[config.mk]
export PLATFORM = asap7
export DESIGN_NAME = uart_rx
export DESIGN_NICKNAME = d
export VERILOG_FILES = /design/src/rtl/uart_rx.sv
export SDC_FILE = /design/constraint.sdc
export NUM_CORES = 1
export LEC_CHECK = 0
export ABC_AREA = 1
export BUFFER_PORTS_ARGS = -buffer_cell BUFx2_ASAP7_75t_R
export CAP_MARGIN = 20
export CORE_ASPECT_RATIO = 2
export CORE_UTILIZATION = 30
export CORNER = TC
export DETAILED_ROUTE_END_ITERATION = 8
export SLEW_MARGIN = 10
export SYNTH_ARGS = -nofsm -noshare
export SYNTH_HDL_FRONTEND = slang
export SYNTH_SLANG_ARGS = --single-unit
[constraint.sdc]
# times in ps, capacitances in fF
create_clock -name clk -period 370 [get_ports clk]
set_clock_uncertainty 15 [all_clocks]
set_input_delay 74 -clock clk [delete_from_list [all_inputs] [get_ports clk]]
set_output_delay 74 -clock clk [all_outputs]
set_load 3 [all_outputs]
[src/rtl/uart_rx.sv]
// uart_rx: 8N1 UART receiver with glitch-rejecting start detection and a
// one-entry valid/ready holding register.
//
// Ports:
//   clk          system clock, rising edge
//   resetn       asynchronous active-low reset
//   ser_rx       asynchronous serial line, idles high
//   rx_data      received byte, valid while rx_valid is high
//   rx_valid     byte available, held until accepted
//   rx_ready     consumer accept; transfer on rx_valid & rx_ready
//   rx_busy      high while the receive FSM is not idle
//   frame_err    one-cycle pulse when the stop bit is sampled low
//   overrun_err  one-cycle pulse when a completed byte is dropped
module uart_rx #(
  parameter int unsigned CLK_FREQ  = 50_000_000,
  parameter int unsigned BAUD_RATE = 115_200
) (
  input  logic       clk,
  input  logic       resetn,
  input  logic       ser_rx,
  output logic [7:0] rx_data,
  output logic       rx_valid,
  input  logic       rx_ready,
  output logic       rx_busy,
  output logic       frame_err,
  output logic       overrun_err
);

  localparam int unsigned CLKS_PER_BIT = CLK_FREQ / BAUD_RATE;
  localparam int unsigned HALF_BIT     = CLKS_PER_BIT / 2;
  localparam int unsigned CntW         = $clog2(CLKS_PER_BIT);

  localparam logic [CntW-1:0] CntLast = CntW'(CLKS_PER_BIT - 1);
  localparam logic [CntW-1:0] CntHalf = CntW'(HALF_BIT - 1);

  localparam logic [1:0] StIdle  = 2'd0;
  localparam logic [1:0] StStart = 2'd1;
  localparam logic [1:0] StData  = 2'd2;
  localparam logic [1:0] StStop  = 2'd3;

  // Synchronizer and edge-detect flops; all idle-high.
  logic sync1_q, sync1_d;
  logic rxs_q, rxs_d;
  logic rxs_prev_q, rxs_prev_d;

  logic [1:0]      state_q, state_d;
  logic [CntW-1:0] cnt_q, cnt_d;
  logic [2:0]      bit_idx_q, bit_idx_d;
  logic [7:0]      shift_q, shift_d;
  logic [7:0]      data_q, data_d;
  logic            valid_q, valid_d;
  logic            ferr_q, ferr_d;
  logic            oerr_q, oerr_d;

  logic byte_done;
  logic stop_bad;

  always_comb begin
    sync1_d    = ser_rx;
    rxs_d      = sync1_q;
    rxs_prev_d = rxs_q;
  end

  // Receive FSM.
  always_comb begin
    state_d   = state_q;
    cnt_d     = cnt_q;
    bit_idx_d = bit_idx_q;
    shift_d   = shift_q;
    byte_done = 1'b0;
    stop_bad  = 1'b0;

    unique case (state_q)
      StIdle: begin
        // Only a genuine high-to-low edge starts a frame.
        if (rxs_prev_q && !rxs_q) begin
          state_d = StStart;
          cnt_d   = '0;
        end
      end
      StStart: begin
        if (cnt_q == CntHalf) begin
          cnt_d = '0;
          if (!rxs_q) begin
            state_d   = StData;
            bit_idx_d = 3'd0;
          end else begin
            state_d = StIdle;
          end
        end else begin
          cnt_d = cnt_q + 1'b1;
        end
      end
      StData: begin
        if (cnt_q == CntLast) begin
          cnt_d   = '0;
          shift_d = {rxs_q, shift_q[7:1]};
          if (bit_idx_q == 3'd7) begin
            state_d = StStop;
          end else begin
            bit_idx_d = bit_idx_q + 1'b1;
          end
        end else begin
          cnt_d = cnt_q + 1'b1;
        end
      end
      StStop: begin
        if (cnt_q == CntLast) begin
          // Leave at mid stop bit so back-to-back frames are not missed.
          cnt_d     = '0;
          state_d   = StIdle;
          byte_done = rxs_q;
          stop_bad  = !rxs_q;
        end else begin
          cnt_d = cnt_q + 1'b1;
        end
      end
      default: begin
        state_d = StIdle;
        cnt_d   = '0;
      end
    endcase
  end

  // Holding register and error pulses.
  always_comb begin
    data_d  = data_q;
    valid_d = valid_q;
    ferr_d  = stop_bad;
    oerr_d  = 1'b0;

    if (byte_done) begin
      // A simultaneous accept frees the slot for the new byte.
      if (!valid_q || rx_ready) begin
        data_d  = shift_q;
        valid_d = 1'b1;
      end else begin
        oerr_d = 1'b1;
      end
    end else if (valid_q && rx_ready) begin
      valid_d = 1'b0;
    end
  end

  always_ff @(posedge clk or negedge resetn) begin
    if (!resetn) begin
      sync1_q    <= 1'b1;
      rxs_q      <= 1'b1;
      rxs_prev_q <= 1'b1;
      state_q    <= StIdle;
      cnt_q      <= '0;
      bit_idx_q  <= 3'd0;
      shift_q    <= 8'h00;
      data_q     <= 8'h00;
      valid_q    <= 1'b0;
      ferr_q     <= 1'b0;
      oerr_q     <= 1'b0;
    end else begin
      sync1_q    <= sync1_d;
      rxs_q      <= rxs_d;
      rxs_prev_q <= rxs_prev_d;
      state_q    <= state_d;
      cnt_q      <= cnt_d;
      bit_idx_q  <= bit_idx_d;
      shift_q    <= shift_d;
      data_q     <= data_d;
      valid_q    <= valid_d;
      ferr_q     <= ferr_d;
      oerr_q     <= oerr_d;
    end
  end

  assign rx_data     = data_q;
  assign rx_valid    = valid_q;
  assign rx_busy     = (state_q != StIdle);
  assign frame_err   = ferr_q;
  assign overrun_err = oerr_q;

endmodule

==> results.yml, run 1 <==
outcome:
  status: "finished, final reports clean"
cells_and_area:
  fin_nets: 248
  diodes: 0
  drive_gt1_frac: 0.220
  final_util: 0.370
  area_delta_synth_final_pct: 19.8
  fillers: 497
clocking:
  cts_max_level: 2
  clk_latency_ps: 55
  cts.sinks: 36
  cts_resized: 0
  hold_buffers: 0
  cts_root_buffer: "BUFx4"
  cts.clk_slew.worst_paths_ps: 22
  cts_buffers: 5
  cts_setup_buffers: 0
  cts.path.max_buffers: 2
  cts_tree: "built"
logic_synthesis:
  synth.ff_latch_count: 36
  avgSynthCellArea_um2: 0.155
  netlist_area_um2: 29.6
  netlist_instances: 191
  seq_area_frac_synth: 0.461
  ys_types: 29
  ys_warn_count: 1
critical_path:
  crit_type: "reg2reg"
  critPathBufInv: 0
  worstReg2RegStart: "cnt_q[4]$_DFFE_PN0P_"
  crit_chain: "NOR2x2, NAND3x2, NOR2x2, NAND2x2, OR2x2, OAI21x1"
  critical-path-top-delay-family: "simple AND/OR/NAND/NOR gates"
  worst_ep_arrival_time_ps: 342
  cpMaxStageDelayCell: "DFFASRHQNx1"
  r2r_slack_ps: 62
  r2r_end: "rx_data[1]$_DFFE_PN0P_"
  cp_common_cell: "NOR2x2"
  cp.required_ps: 404
  cp_max_fo: 11
  max_stage_delay_ps: 86
  critPathCaptureType: "register"
  cp-start-kind: "register"
  r2r_cells: 6
min_path:
  hold_end: "rxs_d$_DFF_PN1_"
  hold_depth: 2
  min-delay-start: "ser_rx"
  hold_path_class: "in2reg"
timing:
  hold_violations: 0
  final.setup.worst_slack_ps: 62.2
  maxSlewViolCount: 0
  slew_headroom: 0.496
  fmax_mhz: 3250
  min_period_over_period: 0.832
  fin_setup_tns_ps: 0
  grt_setup_unrepaired: "false"
  hold_ws_ps: 18.9
  period_minus_slack_ps: 308
  setup_viol: 0
  worst_slew_pin_slew_ps: 161
global_route:
  grt_pass1_wl_um: 800
  grt_max_degree: 37
  grt_pass1_vias: 1786
  track_usage: 0.0440
  overflow: 0
power:
  p_int_uw: 184
  ir_worst_vdd_mv: 2.69
  netSwitchingFraction: 0.440
  p_total_uw: 328
  cellPowerDensity_mw_per_mm2: 9250
  comb_power_share: 0.418
  pwr-share-clk: 0.249
  p_sw_uw: 144
  p_leak_uw: 0.0213
  p_seq_frac: 0.333
place:
  hpwlAfterDp_um: 356
  gp_congestion: 0.497
  portBuffers: 15
  pre_cts_slack_ps: 62.9
detailed_routing:
  wl_m4_um: 17
  drt-m2-wl_um: 134
  drc: 0
  wl_m3_um: 275
  wirelength_um: 443
  viasPerCell: 4.77
  route.vias.total: 1656
  post_drt_wl_per_cell_um: 1.28
  top_layer_used: "M5"
  firstDrtPassIters: 2
  antenna_left: 0
  drt-initial-drc-count: 10
die:
  die_area_um2: 145
  floorplan.initialDensity: 0.309
  fp.dieH_um: 16.1
  die_w_um: 9.03
  core_area_um2: 95.9
  ios: 16
  rows: 51
run:
  drv_cap: 0
metal layers:
layer / global-route usage / vias up
M5: 0.0179 / 0
M2: 0.0736 / 939
M3: 0.105 / 27
M7: 0 / -
M1: - / 679
M6: 0 / 0
M4: 0.0135 / 11
synth_stat cells:
master	number	area, um2
NAND3x1	7	1.12
NOR2x1	14	1.22
OR2x2	2	0.175
OR4x1	7	0.714
INVx1	27	1.18
TIEHIx1	1	0.0437
AND4x1	1	0.102
AND2x2	5	0.437
INVx4	1	0.0875
DFFASRHQNx1	36	13.6
AND3x1	1	0.0875
XNOR2x2	4	0.642
NOR3x1	1	0.160
NAND3x2	1	0.292
OR3x1	1	0.0875
INVx2	4	0.233
OAI22x1	5	0.729
NAND2x2	2	0.292
NAND2x1	17	1.49
NOR2x2	3	0.437
BUFx6f	4	0.583
OAI21x1	33	3.85
BUFx8	1	0.175
AOI221x1	1	0.204
AND2x4	1	0.146
XOR2x2	6	0.962
BUFx2	1	0.0729
AOI21x1	3	0.350
AO21x1	1	0.0875
how the worst max path moves through the flow:
| stage | from | end | cells after the start |
|---|---|---|---|
| 2_1_floorplan | cnt_q[1]$_DFFE_PN0P_ | rx_data[1]$_DFFE_PN0P_ | 7 |
| 3_3_place_gp | cnt_q[4]$_DFFE_PN0P_ | rx_data[1]$_DFFE_PN0P_ | 6 |
| 3_5_place_dp | cnt_q[4]$_DFFE_PN0P_ | rx_data[1]$_DFFE_PN0P_ | 6 |
| 4_1_cts | cnt_q[4]$_DFFE_PN0P_ | rx_data[1]$_DFFE_PN0P_ | 6 |
| 5_1_grt | cnt_q[4]$_DFFE_PN0P_ | rx_data[1]$_DFFE_PN0P_ | 6 |
| 6_report | cnt_q[4]$_DFFE_PN0P_ | rx_data[1]$_DFFE_PN0P_ | 6 |
per-stage QoR:
stage	instances	area (um2)
CTS	346	35.4
floorplan	226	31.1
global route	347	35.5
detailed placement	338	34.5
finish	347	35.5
global placement	338	34.5
power groups by stage:
stage	clock, uW	sequential (uW)	combinational [uW]
floorplan	0	110	129
global placement	0	112	138
detailed placement	0	112	138
CTS	83.8	109	139
global route	86.8	110	146
finish	81.6	109	137
cell families after synthesis:
group | Yosys count | synth area share
and+or+nand+nor | 63 | 0.228
AOI/OAI and AO/OA | 43 | 0.176
buffers and inverters | 38 | 0.0788
DFF | 36 | 0.461
xor gates and xnor gates | 10 | 0.0542
other | 1 | 0.00148
area by class of cell:
cell class | count | area, um2 | share of cell area
inverters | 32 | 1.50 | 0.0423
clock inverters | 1 | 0.0729 | 0.00206
flip-flops and latches | 36 | 13.6 | 0.385
multi-input cells | 116 | 13.6 | 0.383
clock buffers | 7 | 0.860 | 0.0242
well taps | 102 | 2.97 | 0.0838
tie cells | 36 | 1.57 | 0.0444
repair buffers | 17 | 1.25 | 0.0353
sequential cells by signal, indices dropped and copies added (netlist names):
register and count:
rx_data 8, overrun_err 1, rx_valid 1, rxs_d 1, state_q 2, rxs_prev_q 1, cnt_q 9, bit_idx_q 3
frame_err 1, shift_q 8, rxs_prev_d 1
layout by cell type (no fill, tap or decap), types with 2 or more instances in the layout:
| master | netlist | layout |
|---|---|---|
| XOR2x2 | 6 | 6 |
| BUFx2 | 1 | 16 |
| AND2x2 | 5 | 5 |
| NAND2x1 | 17 | 17 |
| BUFx8 | 1 | 2 |
| INVx2 | 4 | 4 |
| OR4x1 | 7 | 7 |
| AOI21x1 | 3 | 3 |
| OAI21x1 | 33 | 33 |
| TIEHIx1 | 1 | 36 |
| DFFASRHQNx1 | 36 | 36 |
| INVx1 | 27 | 27 |
| NOR2x1 | 14 | 14 |
| XNOR2x2 | 4 | 4 |
| OR2x2 | 2 | 2 |
| NAND3x1 | 7 | 7 |
| BUFx4 | 0 | 5 |
| NOR2x2 | 3 | 3 |
| OAI22x1 | 5 | 5 |
| NAND2x2 | 2 | 2 |
(Power assumes the default switching activity.)
==> run 2: changes to the inputs <==
Clock period 370 ps to 300 ps, I/O delays scaled along.
==> run 2 against run 1 <==
Compared with the run above: sequential power rose by 24%; sequential cell count unchanged; cell area increased by 0.66%; largest cell class unchanged; hold slack worse by 15 ps; global-route usage rose by 0.18 points; highest routed layer unchanged; count of clock-buffer cells in the layout is 2 lower; register-to-register slack worse by 41 ps; setup slack got worse by 44 ps; total power increased by 21%; sequential share of layout area down 0.25 points; critical path type is now reg2out; utilization increased by 0.24 points.
==> results.yml, run 2 (synthesized netlist as in run 1, its figures left out) <==
outcome:
  status: "finished, final reports clean"
timing:
  min_period_over_period: 0.939
  period_minus_slack_ps: 282
  grt_setup_unrepaired: "false"
  maxSlewViolCount: 0
  worst_slew_pin_slew_ps: 164
  fin_setup_tns_ps: 0
  slew_headroom: 0.488
  setup_viol: 0
  fmax_mhz: 3550
  final.setup.worst_slack_ps: 18.4
  hold_violations: 0
power:
  netSwitchingFraction: 0.468
  cellPowerDensity_mw_per_mm2: 11100
  p_seq_frac: 0.341
  pwr-share-clk: 0.217
  p_sw_uw: 186
  ir_worst_vdd_mv: 2.60
  p_leak_uw: 0.0219
  p_int_uw: 211
  comb_power_share: 0.443
critical_path:
  cp-start-kind: "register"
  r2r_cells: 7
  critical-path-top-delay-family: "flip-flops"
  max_stage_delay_ps: 81
  cp_max_fo: 5
  r2r_slack_ps: 21
  cp_num_cells: 3
  cpMaxStageDelayCell: "DFFASRHQNx1"
  worstSetupEndpoint: "rx_busy"
  r2r_end: "bit_idx_q[1]$_DFFE_PN0P_"
  cp.required_ps: 225
  worstReg2RegStart: "cnt_q[2]$_DFFE_PN0P_"
  critPathCaptureType: "output port"
  critPathBufInv: 2
  worst_ep_arrival_time_ps: 207
  crit_type: "reg2out"
  crit_chain: "AND2x2, INVx1, BUFx2"
  critPathLaunch: "state_q[0]$_DFFE_PN0P_"
clocking:
  cts.sinks: 36
  cts_root_buffer: "BUFx4"
  cts.clk_slew.worst_paths_ps: 23
  cts_buffers: 5
  cts_tree: "built"
  cts_max_level: 2
  cts_resized: 0
  cts.path.max_buffers: 2
  clk_latency_ps: 56
cells_and_area:
  largest_register_ff_count: 9
  regMostFlops: "cnt_q"
  final_util: 0.372
  layout_common_cells: "DFFASRHQNx1 (36), TIEHIx1 (36), OAI21x1 (33)"
  fin_nets: 253
  seqCellArea_um2: 13.6
  fillers: 501
  layout.cells.non_filler: 352
  diodes: 0
  multi_input_area_um2: 13.6
  drive_gt1_frac: 0.236
  area_delta_synth_final_pct: 20.6
place:
  hpwlAfterDp_um: 391
  pre_cts_slack_ps: 16.9
  gp_congestion: 0.486
  portBuffers: 15
  dp.cells: 343
detailed_routing:
  drt-m2-wl_um: 136
  wirelength_um: 484
  post_drt_wl_per_cell_um: 1.38
  drt-initial-drc-count: 24
  antenna_left: 0
  top_layer_used: "M5"
  wl_m4_um: 19
  wl_m3_um: 311
  firstDrtPassIters: 3
  drc: 0
  route.vias.total: 1692
  viasPerCell: 4.81
die:
  floorplan.initialDensity: 0.309
  rows: 51
  ios: 16
  fp.dieH_um: 16.1
  die_area_um2: 145
  die_w_um: 9.03
  core_area_um2: 95.9
global_route:
  grt_max_degree: 37
  grt_pass1_wl_um: 819
  grt_pass1_vias: 1759
  overflow: 0
  track_usage: 0.0459
min_path:
  hold_path_class: "in2reg"
run:
  drv_cap: 0
-- run 2: timing repair --
| action | in CTS | in global routing |
|---|---|---|
| hold endpoints to repair | 1 | 0 |
| setup buffers | 0 | 0 |
| hold buffers | 1 | 0 |
-- run 2: worst min-delay path by stage --
stage	from	endpoint	slack [ps]	cells past startpoint
2_1_floorplan	resetn	rxs_d$_DFF_PN1_	18	0
3_3_place_gp	rxs_d$_DFF_PN1_	rxs_prev_d$_DFF_PN1_	32	1
3_5_place_dp	rxs_d$_DFF_PN1_	rxs_prev_d$_DFF_PN1_	33	1
4_1_cts	ser_rx	rxs_d$_DFF_PN1_	3	2
5_1_grt	ser_rx	rxs_d$_DFF_PN1_	1	2
6_report	ser_rx	rxs_d$_DFF_PN1_	4	2
-- run 2: metal layers --
metal	track usage	up-vias
M7	0	-
M6	0	0
M5	0.0187	0
M4	0.0144	14
M3	0.114	25
M2	0.0715	964
M1	-	689
-- run 2: power groups by stage --
stage	clock network, uW	logic [uW]	registers (uW)
finish	85.9	176	135
global route	91.7	186	136
CTS	88.0	178	135
detailed placement	0	177	139
global placement	0	177	138
floorplan	0	159	136
-- run 2: through the flow --
stage,power [uW],hold WS [ps],area [um2]
after global routing,414,1.23,35.7
after CTS,402,2.70,35.7
after global placement,316,32.2,34.9
after floorplan,295,18.3,31.1
final,397,3.98,35.7
after detailed placement,315,33.4,34.9
-- run 2: final cells by class --
class,count,area share
tap,102,0.0833
tie,36,0.0441
timing repair buffer,22,0.0474
inverter,32,0.0421
clock inverter,3,0.00612
multi-input combinational,116,0.381
clock buffer,5,0.0143
sequential,36,0.382
==> run 3: changes to the inputs <==
Clock period 300 ps to 260 ps, I/O delays scaled along.
==> run 3 against run 2 <==
Compared with the run above: die area unchanged; highest routed layer unchanged; critical path depth increased by 5; largest cell class is now multi-input gates; sequential cell count is the same; register-to-register slack got worse by 18 ps; critical path type is now reg2reg; first-iteration DRC count decreased by 17%; largest power group unchanged; cell area grew 11%; clock power grew 35%.
==> results.yml, run 3 (synthesized netlist as in run 1, its figures left out) <==
timing:
  final.setup.worst_slack_ps: 2.86
  worst_slew_pin_slew_ps: 54.1
  setup_viol: 0
  slew_headroom: 0.831
  maxSlewViolCount: 0
  min_period_over_period: 0.989
  fin_setup_tns_ps: 0
  fmax_mhz: 3890
  hold_violations: 0
  period_minus_slack_ps: 257
  grt_setup_unrepaired: "true"
die:
  die_area_um2: 145
  rows: 51
  die_w_um: 9.03
  floorplan.initialDensity: 0.309
  fp.dieH_um: 16.1
  ios: 16
  core_area_um2: 95.9
cells_and_area:
  layout.cells.non_filler: 388
  multi_input_area_um2: 13.9
  drive_gt1_frac: 0.346
  final_util: 0.414
  layout_common_cells: "DFFASRHQNx1 (36), TIEHIx1 (36), OAI21x1 (33)"
  diodes: 0
  area_delta_synth_final_pct: 34.1
  fin_nets: 289
  final_area_um2: 39.7
  largest_register_ff_count: 9
  seqCellArea_um2: 13.6
  fillers: 517
  regMostFlops: "cnt_q"
place:
  portBuffers: 15
  hpwlAfterDp_um: 407
  dp.cells: 370
  gp_congestion: 0.501
  dpl_cell_area_um2: 37.7
  pre_cts_slack_ps: -1.20
critical_path:
  cp_max_fo: 5
  cp.required_ps: 283
  cp-start-kind: "register"
  worst_ep_arrival_time_ps: 280
  r2r_cells: 8
  critPathCaptureType: "register"
  crit_type: "reg2reg"
power:
  cellPowerDensity_mw_per_mm2: 13500
  ir_worst_vdd_mv: 2.98
  p_leak_uw: 0.0297
global_route:
  grt_pass1_vias: 1914
  grt_pass1_wl_um: 863
  track_usage: 0.0484
  grt_max_degree: 17
  overflow: 0
clocking:
  cts_buffers: 5
  cts.sinks: 36
  cts.clk_slew.worst_paths_ps: 23
  cts_max_level: 2
  cts_tree: "built"
  cts.path.max_buffers: 2
  clk_latency_ps: 56
  cts_root_buffer: "BUFx4"
detailed_routing:
  viasPerCell: 4.77
  route.vias.total: 1850
  firstDrtPassIters: 3
  drc: 0
  antenna_left: 0
  wirelength_um: 501
  post_drt_wl_per_cell_um: 1.29
  drt-initial-drc-count: 20
run:
  drv_cap: 0
outcome:
  status: "finished, final reports clean"
min_path:
  hold_path_class: "in2async"
[run 3: what timing repair did]
action                                  in CTS  in global routing
pin swaps                                    1                  2
endpoints found under the setup margin       2                 30
resized for setup                            3                  5
gates cloned                                 0                  1
hold buffers                                 4                  0
setup buffers                                2                  3
hold endpoints to repair                    11                  0
[run 3: metrics by stage]
step	power, uW	hold WS (ps)
floorplan	340	10.3
global route	559	8.13
global placement	401	31.8
CTS	532	7.79
finish	536	8.04
detailed placement	402	32.7
[run 3: power by group]
part	internal [uW]	switching, uW
registers	133	16.7
logic	118	152
clock network	61.9	54.4
[run 3: final cells by class]
class | instances | share of cell area
clock buffers | 7 | 0.0217
clock inverters | 1 | 0.00184
inverters | 32 | 0.0389
multi-input cells | 117 | 0.349
flip-flops and latches | 36 | 0.344
well taps | 102 | 0.0749
tie cells | 36 | 0.0396
repair buffers | 57 | 0.131
[run 3: worst paths after layout]
| path | from | endpoint | slack [ps] |
|---|---|---|---|
| worst max-delay path | state_q[1]$_DFFE_PN0P_ | bit_idx_q[0]$_DFFE_PN0P_ | 3 |
| worst min-delay path | resetn | cnt_q[4]$_DFFE_PN0P_ | 8 |
| worst max register to register | state_q[1]$_DFFE_PN0P_ | bit_idx_q[0]$_DFFE_PN0P_ | 3 |
| worst min register to register | rxs_d$_DFF_PN1_ | rxs_prev_d$_DFF_PN1_ | 32 |
| max in group asynchronous | resetn | rxs_prev_q$_DFF_PN1_ | 187 |
| min in group clk | ser_rx | rxs_d$_DFF_PN1_ | 13 |
[run 3: layer usage]
| metal | routed length (um) | vias to the layer above | track usage |
|---|---|---|---|
| M1 | - | 762 | - |
| M6 | 0 | 0 | 0 |
| M4 | 23 | 14 | 0.0132 |
| M5 | 14 | 0 | 0.0201 |
| M7 | 0 | - | 0 |
| M2 | 132 | 1033 | 0.0776 |
| M3 | 330 | 41 | 0.119 |
[run 3: worst max-delay path: stages (launching register included)]
cell and delay, ps:
DFFASRHQNx1 62, BUFx3 22, INVx2 12, NAND2x1 28, INVx1 29, OAI21x1 17, BUFx3 26, NAND3x1 13
NAND2x1 14
